===== config.mk =====
export PLATFORM = asap7
export DESIGN_NAME = io_select_decoder
export DESIGN_NICKNAME = d
export VERILOG_FILES = /design/src/rtl/io_pkg.sv /design/src/rtl/io_select_decoder_onehot_dec.sv /design/src/rtl/io_select_decoder.sv
export SDC_FILE = /design/constraint.sdc
export NUM_CORES = 1
export LEC_CHECK = 0
export BUFFER_PORTS_ARGS = -buffer_cell BUFx2_ASAP7_75t_R
export CAP_MARGIN = 25
export CORE_AREA = 1 1 8.2 8.4
export CORNER = TC
export DETAILED_ROUTE_END_ITERATION = 8
export DIE_AREA = 0 0 9.2 9.4
export GPL_ROUTABILITY_DRIVEN = 1
export PLACE_DENSITY = 0.75
export RECOVER_POWER = 50
export SYNTH_ARGS = -nofsm -noshare
export SYNTH_HDL_FRONTEND = slang
export SYNTH_SLANG_ARGS = --single-unit

===== constraint.sdc =====
# times in ps, capacitances in fF
create_clock -name clk -period 310 [get_ports clk]
set_input_delay 46.5 -clock clk [delete_from_list [all_inputs] [get_ports clk]]
set_output_delay 46.5 -clock clk [all_outputs]
set_load 1 [all_outputs]

===== src/rtl/io_pkg.sv =====
// -----------------------------------------------------------------------------
// io_pkg
// Shared types and constants for the Nibbler I/O port select logic.
//   io_state_t     : FSM state of io_select_decoder (IDLE / ACTIVE)
//   IO_MODE_PULSE  : enable is held for a fixed number of cycles
//   IO_MODE_LEVEL  : enable is held for as long as load stays high
// -----------------------------------------------------------------------------
package io_pkg;

    typedef enum logic {
        IO_IDLE   = 1'b0,
        IO_ACTIVE = 1'b1
    } io_state_t;

    localparam logic IO_MODE_PULSE = 1'b0;
    localparam logic IO_MODE_LEVEL = 1'b1;

endpackage : io_pkg


===== src/rtl/io_select_decoder_onehot_dec.sv =====
// -----------------------------------------------------------------------------
// onehot_dec
// Purely combinational binary-to-one-hot decoder.
//   sel     in   SEL_W      binary port number
//   onehot  out  NUM_PORTS  one-hot decode of sel, all zero when out of range
//   valid   out  1          sel < NUM_PORTS (unsigned)
// -----------------------------------------------------------------------------
module onehot_dec #(
    parameter int SEL_W     = 4,
    parameter int NUM_PORTS = 16
) (
    input  logic [SEL_W-1:0]     sel,
    output logic [NUM_PORTS-1:0] onehot,
    output logic                 valid
);

    // Only indices below NUM_PORTS are decoded, so an out-of-range sel
    // naturally produces an all-zero vector.
    always_comb begin
        onehot = '0;
        for (int i = 0; i < NUM_PORTS; i++) begin
            if (sel == SEL_W'(i)) begin
                onehot[i] = 1'b1;
            end
        end
    end

    // Compare one bit wider than sel so NUM_PORTS == 2**SEL_W is representable;
    // in that configuration valid is constantly 1.
    assign valid = ({1'b0, sel} < (SEL_W + 1)'(NUM_PORTS));

endmodule : onehot_dec


===== src/rtl/io_select_decoder.sv =====
// -----------------------------------------------------------------------------
// io_select_decoder
// Registered binary-to-one-hot I/O port select for the Nibbler I/O bus, with a
// timed-strobe (PULSE) mode and a held (LEVEL) mode.
//
// Ports
//   clk          in   1          system clock, rising edge
//   rst_n        in   1          synchronous active-low reset
//   load         in   1          request: decode sel this cycle
//   sel          in   SEL_W      binary port number
//   level_mode   in   1          0 = PULSE, 1 = LEVEL (sampled on acceptance)
//   clr_err      in   1          clears sticky error flags
//   onehot       out  NUM_PORTS  registered port enables, at most one bit set
//   busy         out  1          high while an enable is active
//   done         out  1          one-cycle pulse when an enable drops
//   err_range    out  1          sticky: request with sel >= NUM_PORTS
//   err_overrun  out  1          sticky: load seen in PULSE ACTIVE (dropped)
//   dbg_state    out  io_state_t current FSM state, for observation only
//
// Handshake: load is a request that is accepted only in IDLE (including the
// cycle in which done is high). busy is high exactly while an enable is
// driven. done pulses for one cycle on the cycle after the enable drops, and a
// load presented in that cycle starts the next access with no gap cycle.
// -----------------------------------------------------------------------------
module io_select_decoder
    import io_pkg::*;
#(
    parameter int SEL_W      = 4,
    parameter int NUM_PORTS  = 16,
    parameter int STROBE_CYC = 1,
    parameter int CNT_W      = 8
) (
    input  logic                 clk,
    input  logic                 rst_n,
    input  logic                 load,
    input  logic [SEL_W-1:0]     sel,
    input  logic                 level_mode,
    input  logic                 clr_err,
    output logic [NUM_PORTS-1:0] onehot,
    output logic                 busy,
    output logic                 done,
    output logic                 err_range,
    output logic                 err_overrun,
    output io_state_t            dbg_state
);

    localparam logic [CNT_W-1:0] CNT_LAST = CNT_W'(STROBE_CYC);
    localparam logic [CNT_W-1:0] CNT_MAX  = '1;
    localparam logic [CNT_W-1:0] CNT_ONE  = CNT_W'(1);

    io_state_t            state_q, state_d;
    logic                 mode_q, mode_d;
    logic [CNT_W-1:0]     cnt_q, cnt_d;
    logic [NUM_PORTS-1:0] onehot_q, onehot_d;
    logic                 busy_q, busy_d;
    logic                 done_q, done_d;
    logic                 err_range_q, err_range_d;
    logic                 err_overrun_q, err_overrun_d;
    logic                 range_set;
    logic                 overrun_set;

    logic [NUM_PORTS-1:0] dec_onehot;
    logic                 dec_valid;

    onehot_dec #(
        .SEL_W     (SEL_W),
        .NUM_PORTS (NUM_PORTS)
    ) u_dec (
        .sel    (sel),
        .onehot (dec_onehot),
        .valid  (dec_valid)
    );

    // Next-state / next-output logic.
    always_comb begin
        state_d     = state_q;
        mode_d      = mode_q;
        cnt_d       = cnt_q;
        onehot_d    = onehot_q;
        busy_d      = busy_q;
        done_d      = 1'b0;
        range_set   = 1'b0;
        overrun_set = 1'b0;

        if (state_q == IO_IDLE) begin
            onehot_d = '0;
            busy_d   = 1'b0;
            if (load) begin
                if (dec_valid) begin
                    // The registered one-hot vector is the latched port
                    // number; later sel changes cannot disturb it.
                    state_d  = IO_ACTIVE;
                    mode_d   = level_mode;
                    cnt_d    = CNT_ONE;
                    onehot_d = dec_onehot;
                    busy_d   = 1'b1;
                end else begin
                    range_set = 1'b1;
                end
            end
        end else begin
            if (mode_q == IO_MODE_LEVEL) begin
                if (load) begin
                    if (cnt_q != CNT_MAX) begin
                        cnt_d = cnt_q + CNT_ONE;
                    end
                end else begin
                    state_d  = IO_IDLE;
                    onehot_d = '0;
                    busy_d   = 1'b0;
                    done_d   = 1'b1;
                    cnt_d    = '0;
                end
            end else begin
                // Any request while a strobe runs is discarded and flagged.
                if (load) begin
                    overrun_set = 1'b1;
                end
                if (cnt_q == CNT_LAST) begin
                    state_d  = IO_IDLE;
                    onehot_d = '0;
                    busy_d   = 1'b0;
                    done_d   = 1'b1;
                    cnt_d    = '0;
                end else begin
                    cnt_d = cnt_q + CNT_ONE;
                end
            end
        end

        // Sticky flags: a new error in the same cycle beats clr_err.
        err_range_d   = (err_range_q   & ~clr_err) | range_set;
        err_overrun_d = (err_overrun_q & ~clr_err) | overrun_set;
    end

    always_ff @(posedge clk) begin
        if (!rst_n) begin
            state_q       <= IO_IDLE;
            mode_q        <= IO_MODE_PULSE;
            cnt_q         <= '0;
            onehot_q      <= '0;
            busy_q        <= 1'b0;
            done_q        <= 1'b0;
            err_range_q   <= 1'b0;
            err_overrun_q <= 1'b0;
        end else begin
            state_q       <= state_d;
            mode_q        <= mode_d;
            cnt_q         <= cnt_d;
            onehot_q      <= onehot_d;
            busy_q        <= busy_d;
            done_q        <= done_d;
            err_range_q   <= err_range_d;
            err_overrun_q <= err_overrun_d;
        end
    end

    assign onehot      = onehot_q;
    assign busy        = busy_q;
    assign done        = done_q;
    assign err_range   = err_range_q;
    assign err_overrun = err_overrun_q;
    assign dbg_state   = state_q;

endmodule : io_select_decoder

===== asap7_excerpts/config.mk =====
# From asap7/config.mk (excerpt)
# The design's config.mk overrides what is set with ?=.
export DONT_USE_CELLS          = *x1p*_ASAP7* *xp*_ASAP7*
export DONT_USE_CELLS          += SDF* ICG*
export IO_PLACER_H             ?= M4
export IO_PLACER_V             ?= M5
export PLACE_DENSITY ?= 0.60
export MIN_ROUTING_LAYER       ?= M2
export MIN_CLK_ROUTING_LAYER   ?= M4
export MAX_ROUTING_LAYER       ?= M7

===== asap7_excerpts/tech.lef =====
# From asap7/lef/asap7_tech_1x_201209.lef (excerpt)
LAYER M1
  TYPE ROUTING ;
  DIRECTION VERTICAL ;
  PITCH 0.036 ;
  WIDTH 0.018 ;
END M1
LAYER M2
  TYPE ROUTING ;
  DIRECTION HORIZONTAL ;
  WIDTH 0.018 ;
  PITCH 0.045 0.036 ;
END M2
LAYER M3
  TYPE ROUTING ;
  DIRECTION VERTICAL ;
  PITCH 0.036 ;
  WIDTH 0.018 ;
END M3
LAYER M4
  TYPE ROUTING ;
  DIRECTION HORIZONTAL ;
  PITCH 0.048 ;
  WIDTH 0.024 ;
END M4
LAYER M5
  TYPE ROUTING ;
  DIRECTION VERTICAL ;
  PITCH 0.048 ;
  WIDTH 0.024 ;
END M5
LAYER M6
  TYPE ROUTING ;
  DIRECTION HORIZONTAL ;
  PITCH 0.064 ;
  WIDTH 0.032 ;
END M6
LAYER M7
  TYPE ROUTING ;
  DIRECTION VERTICAL ;
  PITCH 0.064 ;
  WIDTH 0.032 ;
  TYPE ROUTING ;
  DIRECTION VERTICAL ;
END M7
# From asap7/lef/asap7sc7p5t_28_R_1x_220121a.lef (excerpt)
SITE asap7sc7p5t
  CLASS CORE ;
  SIZE 0.054 BY 0.270 ;
END asap7sc7p5t

===== asap7_excerpts/setRC.tcl =====
# From asap7/setRC.tcl (excerpt)
# kohm/um and fF/um, for estimates until the routed wires are extracted.
set_layer_rc -layer M2 -resistance 4.62311E-02 -capacitance 1.84542E-01
set_layer_rc -layer M3 -resistance 3.63251E-02 -capacitance 1.53955E-01
set_layer_rc -layer M4 -resistance 2.03083E-02 -capacitance 1.89434E-01
set_layer_rc -layer M5 -resistance 1.93005E-02 -capacitance 1.71593E-01
set_layer_rc -layer M6 -resistance 1.18619E-02 -capacitance 1.76146E-01
set_layer_rc -layer M7 -resistance 1.25311E-02 -capacitance 1.47030E-01
set_wire_rc -signal -resistance 3.23151E-02 -capacitance 1.73323E-01
set_wire_rc -clock -resistance 5.13971E-02 -capacitance 1.44549E-01

===== asap7_excerpts/cells.lib =====
/* Excerpt of the cell library that the flow read, with its values unchanged. It holds, for a
   selection of cell families, the type with the most total area after synthesis. It also covers
   part of the worst setup path after layout. Delay tables are given for some arcs of that path, cut
   to the rows and columns near its slews and loads. Units and nominal conditions, the same in each
   file, are given once. Everything else is left out. */
/* asap7/lib/NLDM/asap7sc7p5t_AO_RVT_TT_nldm_211120.lib.gz */
library (asap7sc7p5t_AO_RVT_TT_nldm_211120) {
  delay_model : table_lookup;
  capacitive_load_unit (1,ff);
  leakage_power_unit : "1pW";
  time_unit : "1ps";
  voltage_unit : "1V";
  nom_temperature : 25;
  nom_voltage : 0.7;
  operating_conditions (PVT_0P7V_25C) {
    process : 1;
    temperature : 25;
    voltage : 0.7;
  }
  cell (AO32x1_ASAP7_75t_R) {
    area : 0.11664;
    leakage_power () {
      value : 118.948;
    }
    pin (Y) {
      direction : output;
      function : "(A1 * A2 * A3) + (B1 * B2)";
      max_capacitance : 46.08;
    }
    pin (A1) {
      direction : input;
      capacitance : 0.502399;
    }
    pin (A2) {
      direction : input;
      capacitance : 0.416872;
    }
    pin (A3) {
      direction : input;
      capacitance : 0.465327;
    }
    pin (B1) {
      direction : input;
      capacitance : 0.443051;
    }
    pin (B2) {
      direction : input;
      capacitance : 0.401133;
    }
  }
}
/* asap7/lib/NLDM/asap7sc7p5t_INVBUF_RVT_TT_nldm_220122.lib.gz */
library (asap7sc7p5t_INVBUF_RVT_TT_nldm_211120) {
  cell (INVx1_ASAP7_75t_R) {
    area : 0.04374;
    leakage_power () {
      value : 51.1588;
    }
    pin (Y) {
      direction : output;
      function : "!A";
      max_capacitance : 46.08;
    }
    pin (A) {
      direction : input;
      capacitance : 0.619928;
    }
  }
}
/* asap7/lib/NLDM/asap7sc7p5t_OA_RVT_TT_nldm_211120.lib.gz */
library (asap7sc7p5t_OA_RVT_TT_nldm_211120) {
  lu_table_template (delay_template_7x7_x1) {
    variable_1 : input_net_transition;
    variable_2 : total_output_net_capacitance;
  }
  cell (OA21x2_ASAP7_75t_R) {
    area : 0.10206;
    leakage_power () {
      value : 177.822;
    }
    pin (Y) {
      direction : output;
      function : "(A1 * B) + (A2 * B)";
      max_capacitance : 92.16;
      timing () {
        related_pin : "A2";
        timing_sense : positive_unate;
        timing_type : combinational;
        cell_fall (delay_template_7x7_x1) {
          index_1 ("5, 10, 20, 40");
          index_2 ("1.44, 2.88, 5.76, 11.52, 23.04");
          values ( \
            "23.7496, 27.2029, 32.9431, 43.0255, 62.0723", \
            "25.1128, 28.5773, 34.3032, 44.415, 63.4473", \
            "28.2634, 31.7266, 37.4671, 47.5623, 66.6215", \
            "34.282, 37.7652, 43.53, 53.5663, 72.6427" \
          );
        }
      }
    }
    pin (A1) {
      direction : input;
      capacitance : 0.554684;
    }
    pin (A2) {
      direction : input;
      capacitance : 0.584891;
    }
    pin (B) {
      direction : input;
      capacitance : 0.572654;
    }
  }
}
/* asap7/lib/NLDM/asap7sc7p5t_SEQ_RVT_TT_nldm_220123.lib */
library (asap7sc7p5t_SEQ_RVT_TT_nldm_220123) {
  lu_table_template (delay_template_7x7) {
    variable_1 : input_net_transition;
    variable_2 : total_output_net_capacitance;
  }
  cell (DFFHQNx1_ASAP7_75t_R) {
    area : 0.2916;
    leakage_power () {
      value : 229.737;
    }
    pin (QN) {
      direction : output;
      function : "IQN";
      max_capacitance : 46.08;
      timing () {
        related_pin : "CLK";
        timing_sense : non_unate;
        timing_type : rising_edge;
        cell_fall (delay_template_7x7) {
          index_1 ("20, 40, 80");
          index_2 ("1.44, 2.88, 5.76");
          values ( \
            "55.6394, 63.9543, 76.3841", \
            "61.2689, 69.5821, 82.014", \
            "69.0054, 77.3232, 89.7627" \
          );
        }
      }
    }
    pin (CLK) {
      direction : input;
      capacitance : 0.474736;
    }
    pin (D) {
      direction : input;
      capacitance : 0.558822;
    }
    ff (IQN,IQNN) {
      clocked_on : "CLK";
      next_state : "!D";
    }
  }
}
/* asap7/lib/NLDM/asap7sc7p5t_SIMPLE_RVT_TT_nldm_211120.lib.gz */
library (asap7sc7p5t_SIMPLE_RVT_TT_nldm_211120) {
  lu_table_template (delay_template_7x7_x1) {
    variable_1 : input_net_transition;
    variable_2 : total_output_net_capacitance;
  }
  cell (AND2x2_ASAP7_75t_R) {
    area : 0.08748;
    leakage_power () {
      value : 149.786;
    }
    pin (Y) {
      direction : output;
      function : "(A * B)";
      max_capacitance : 92.16;
    }
    pin (A) {
      direction : input;
      capacitance : 0.483326;
    }
    pin (B) {
      direction : input;
      capacitance : 0.526322;
    }
  }
  cell (AND5x1_ASAP7_75t_R) {
    area : 0.11664;
    pin (Y) {
      direction : output;
      function : "(A * B * C * D * E)";
      max_capacitance : 368.64;
      timing () {
        related_pin : "E";
        timing_sense : positive_unate;
        timing_type : combinational;
        cell_fall (delay_template_7x7_x1) {
          index_1 ("40, 80");
          index_2 ("5.76, 11.52, 23.04");
          values ( \
            "52.0948, 71.025, 108.492", \
            "63.3427, 82.2868, 119.781" \
          );
        }
      }
    }
    pin (A) {
      direction : input;
      capacitance : 0.515454;
    }
    pin (B) {
      direction : input;
      capacitance : 0.467662;
    }
    pin (C) {
      direction : input;
      capacitance : 0.466734;
    }
    pin (D) {
      direction : input;
      capacitance : 0.468173;
    }
    pin (E) {
      direction : input;
      capacitance : 0.505024;
    }
  }
  cell (OR4x1_ASAP7_75t_R) {
    area : 0.10206;
    pin (Y) {
      direction : output;
      function : "(A) + (B) + (C) + (D)";
      max_capacitance : 46.08;
      timing () {
        related_pin : "C";
        timing_sense : positive_unate;
        timing_type : combinational;
        cell_fall (delay_template_7x7_x1) {
          index_1 ("5, 10, 20");
          index_2 ("1.44, 2.88");
          values ( \
            "40.037, 46.6531", \
            "41.0928, 47.6996", \
            "43.1296, 49.7185" \
          );
        }
      }
    }
    pin (A) {
      direction : input;
      capacitance : 0.596175;
    }
    pin (B) {
      direction : input;
      capacitance : 0.551855;
    }
    pin (C) {
      direction : input;
      capacitance : 0.547777;
    }
    pin (D) {
      direction : input;
      capacitance : 0.567232;
    }
  }
}

**Cells and area after synthesis, for the excerpt's cell types**

Cells by type:

| cell type | number | area of all instances (µm²) |
|---|---|---|
| DFFHQNx1 | 30 | 8.748 |
| AO32x1 | 17 | 1.983 |
| AND2x2 | 20 | 1.750 |
| INVx1 | 32 | 1.400 |
| OA21x2 | 12 | 1.225 |
| AND5x1 | 1 | 0.117 |
| OR4x1 | 1 | 0.102 |
| other types (17) | 55 | 5.817 |
| total | 168 | 21.141 |

**Worst setup path after layout, arc by arc**

Extracted parasitics: loads include the wires, and delays are computed at the effective capacitance, not at the whole load.

- Path type: reg2reg
- Launch clock arrival: 49.8 ps

Arcs:

| cell type | arc | transitions | input wire delay (ps) | input slew (ps) | fanout | output load (fF) | arc delay (ps) |
|---|---|---|---|---|---|---|---|
| DFFHQNx1 | CLK -> QN | rise -> fall | 0.0 | 30.4 | 7 | 5.41 | 77.6 |
| OR5x2 | A -> Y | fall -> fall | 0.3 | 52.7 | 2 | 1.28 | 57.8 |
| OR4x1 | C -> Y | fall -> fall | 0.1 | 19.0 | 2 | 1.79 | 44.5 |
| OA21x2 | A2 -> Y | fall -> fall | 0.1 | 21.9 | 14 | 13.58 | 50.0 |
| AND5x1 | E -> Y | fall -> fall | 1.8 | 56.1 | 1 | 0.65 | 39.8 |
| OA21x2 | A2 -> Y | fall -> fall | 0.0 | 9.2 | 1 | 0.66 | 23.0 |

- Arrival: 344.7 ps
- Data required time: 356.5 ps
- Path slack: 11.9 ps

==> results by group <==
Hold path
  • Hold endpoint: err_range
  • Hold crit path type: in2reg
  • WHS Path Cells: 3
  • Hold_sp: clr_err

Detailed routing
  • Final WL: 378 um
  • WL/cell: 1.459 um
  • Post-route DRC: 0
  • Detail Route Antenna Nets: 0
  • Total number of vias: 1577
  • Vias per inst: between 6 and 7
  • Drt first pass iters: 3
  • DRT iter0 DRCs: 26

Cells and area
  • Share of cells above drive strength 1: 44.39%
  • # fillers: 272
  • Layout Area Growth over Synthesis: 20.28%
  • FF+latch area: 8.748 sq um
  • Multi-input logic area: 9.973 sq um
  • Nets@finish: 213
  • Fin cells: approximately 260
  • ANT cells: 0

Setup path
  • Setup CP Type: reg2reg
  • Critical path, cell by cell: OR5x2, OR4x1, OA21x2, AND5x1, OA21x2
  • Crit-path slowest cell: DFFHQNx1
  • Bufs and invs on worst path: 0
  • Reg-to-reg critical path startpoint: cnt_q[1]
  • CP max stage delay: 78 ps
  • R2R depth: 5
  • Worst EP arrival: ~340 ps
  • Critical path capture point type: flip-flop
  • Critical Path Source Type: flip-flop
  • R2R Setup Slk: roughly 12 ps
  • CP max FO: 14
  • Critical register-to-register path endpoint: cnt_q[4]
  • Required time worst endpoint: 357 ps
  • Most common cell on crit path: OA21x2
  • Crit-path leading delay family: simple AND/OR/NAND/NOR gates

Status
  • Status: finished clean

Pwr
  • Pwr dens: between 8000 and 9000 nW/um^2
  • VDD IR-drop max: 1.605 mV
  • Static leakage: 24.09 nW

Global routing
  • Overall global routing resource usage: 5.680%
  • Vias in the first global route: around 1500
  • Total congestion overflow: 0
  • Largest net degree at the start of global routing: 31
  • First-pass GRT wire length: 636 um

Placement
  • Hpwl dp: 275.2 um
  • GP Congestion: 0.5096
  • Port bufs: 29
  • Placed cells: roughly 250

Die
  • Total Die Area: 86.48 sq um
  • Num rows: 27
  • Starting Density: 40.68%
  • Die Ht: 9.400 um
  • Top Ports: 30
  • Horiz. Die Dim: 9.200 um
  • Core Box Area: 51.96 sq um

Logic synthesis
  • Largest cells by area after synthesis: DFFHQNx1, AO32x1, AND2x2
  • Post-synthesis compound-gate area fraction: between 20 and 25%
  • Adder-cell area share of the yosys netlist: 0%
  • Synth area leader: DFFHQNx1
  • Register area share after synthesis: approximately two fifths
  • Syn Area/Cell: ~0.13 sq um
  • Net count after synthesis: 177
  • Simple-gate area share of the yosys netlist: 24.83%
  • Synth top area share: 41.38%
  • Mapped Area: 21.14 sq um
  • YS warnings: 1
  • Xor/xnor share of the synthesized area: 0%
  • Syn Inst Count: 168
  • Yosys reg bits: 30
  • Yosys cell types: 24
  • Largest family of logic cells by synthesized area: simple AND/OR/NAND/NOR gates

STA
  • Max Slew Vio Count: 0
  • Setup Skew: 4.744 ps
  • Sum Neg Setup Slack: 0 ps
  • Unrepaired setup endpoints after global routing: false
  • Final Cycle Share: about 96%
  • Final hold vios: 0
  • Headroom to the max-slew limit: between 70% and 80%
  • Fin crit period: 298.1 ps
  • Setup Viol. Count Final: 0
  • Fmax achieved: 3354 MHz
  • Worst-Margin Slew: 95.02 ps

Job
  • MaxCap Viol Count: 0

Clock network
  • Deepest clock path buffer count: 2
  • Reg clk slew, reported paths: around 30 ps
  • CTS root buf: BUFx2
  • CTS tree: done
  • Clock latency on the worst-skew pair: between 50 and 60 ps
  • Total CTS buffers: 5
  • CTS Sinks: 30
  • Cts hold-fix bufs: 0
  • Post-CTS setup buffers: 0
  • Post-CTS Resized: 0
  • H-tree depth: 2
worst min-delay path, cell delays in order:
cell	delay [ps]
BUFx2	13
INVx1	7
AND3x1	16
synth_stat cells:
cell type / instances
BUFx12f: 1
OA21x2: 12
OR4x1: 1
AO32x1: 17
BUFx6f: 1
OR2x4: 1
AND4x2: 4
DFFHQNx1: 30
AO21x1: 3
AND4x1: 4
OR3x1: 4
INVx1: 32
NOR2x1: 3
AND5x1: 1
BUFx3: 2
AND2x2: 20
AND3x1: 5
NAND2x1: 5
OAI22x1: 7
NOR3x1: 2
BUFx2: 6
OA211x2: 2
OR2x2: 4
OR5x2: 1
registers in the layout, indices dropped and copies added (netlist names):
register,flops
busy,1
cnt_q,8
dbg_state,1
done,1
err_overrun,1
err_range,1
mode_q,1
onehot,16
cells in the final DEF, fill, tap and decap left out, drive strengths merged:
cell	netlist	routed
AND4	8	8
OR4	1	1
NAND2	5	5
AND2	20	20
OR2	5	5
INV	32	32
OR3	4	4
DFFHQN	30	30
BUF	10	47
NOR2	3	3
AO32	17	17
NOR3	2	2
AND3	5	5
OA21	12	12
OA211	2	2
AO21	3	3
AND5	1	1
OR5	1	1
OAI22	7	7
cell type report:
| type | instances | share of cell area [%] |
|---|---|---|
| flip-flops and latches | 30 | 34.40 |
| inverters | 32 | 5.505 |
| multi-input cells | 96 | 39.22 |
| repair buffers | 39 | 11.70 |
| well taps | 54 | 6.193 |
| clock buffers | 8 | 2.982 |
cell families after synthesis:
kind of cell	after synthesis
AO/OA/AOI/OAI	41
buffers and inverters	42
flip-flops	30
AND/OR/NAND/NOR	55
worst max-delay path by stage:
stage | from | endpoint | depth (start not counted)
finish | cnt_q[1] | cnt_q[4] | 5
global route | cnt_q[1] | cnt_q[4] | 5
CTS | cnt_q[1] | cnt_q[4] | 5
detailed placement | cnt_q[1] | cnt_q[7] | 5
global placement | cnt_q[1] | cnt_q[4] | 5
floorplan | cnt_q[0] | cnt_q[6] | 6
where the power goes:
part | total [W] | internal [W] | switching [W]
Clock | 0.0000785 | 0.0000388 | 0.0000396
Sequential | 0.000119 | 0.000117 | 0.00000183
Combinational | 0.0000298 | 0.0000124 | 0.0000173
stage by stage:
stage	utilization, %	cell area, sq um	setup slack, ps	hold slack, ps	total power (W)
after floorplan	-	21.14	17.60	56.08	0.0001478
after global placement	47.50	24.68	22.36	59.28	0.0001535
after detailed placement	47.50	24.68	19.18	59.84	0.0001535
after CTS	48.96	25.44	12.43	13.50	0.0002280
after global routing	48.93	25.43	4.675	11.78	0.0002330
final	48.93	25.43	11.86	14.16	0.0002270
metal layers:
metal,track usage [%],share of wire (%),wire length (um),vias to the layer above
M6,0,0,0,0
M4,3.307,11,41,22
M1,-,-,-,652
M3,10.96,49,184,88
M5,2.439,5.0,19,0
M7,0,0,0,-
M2,11.16,35,133,815
(Power assumes the default switching activity.)
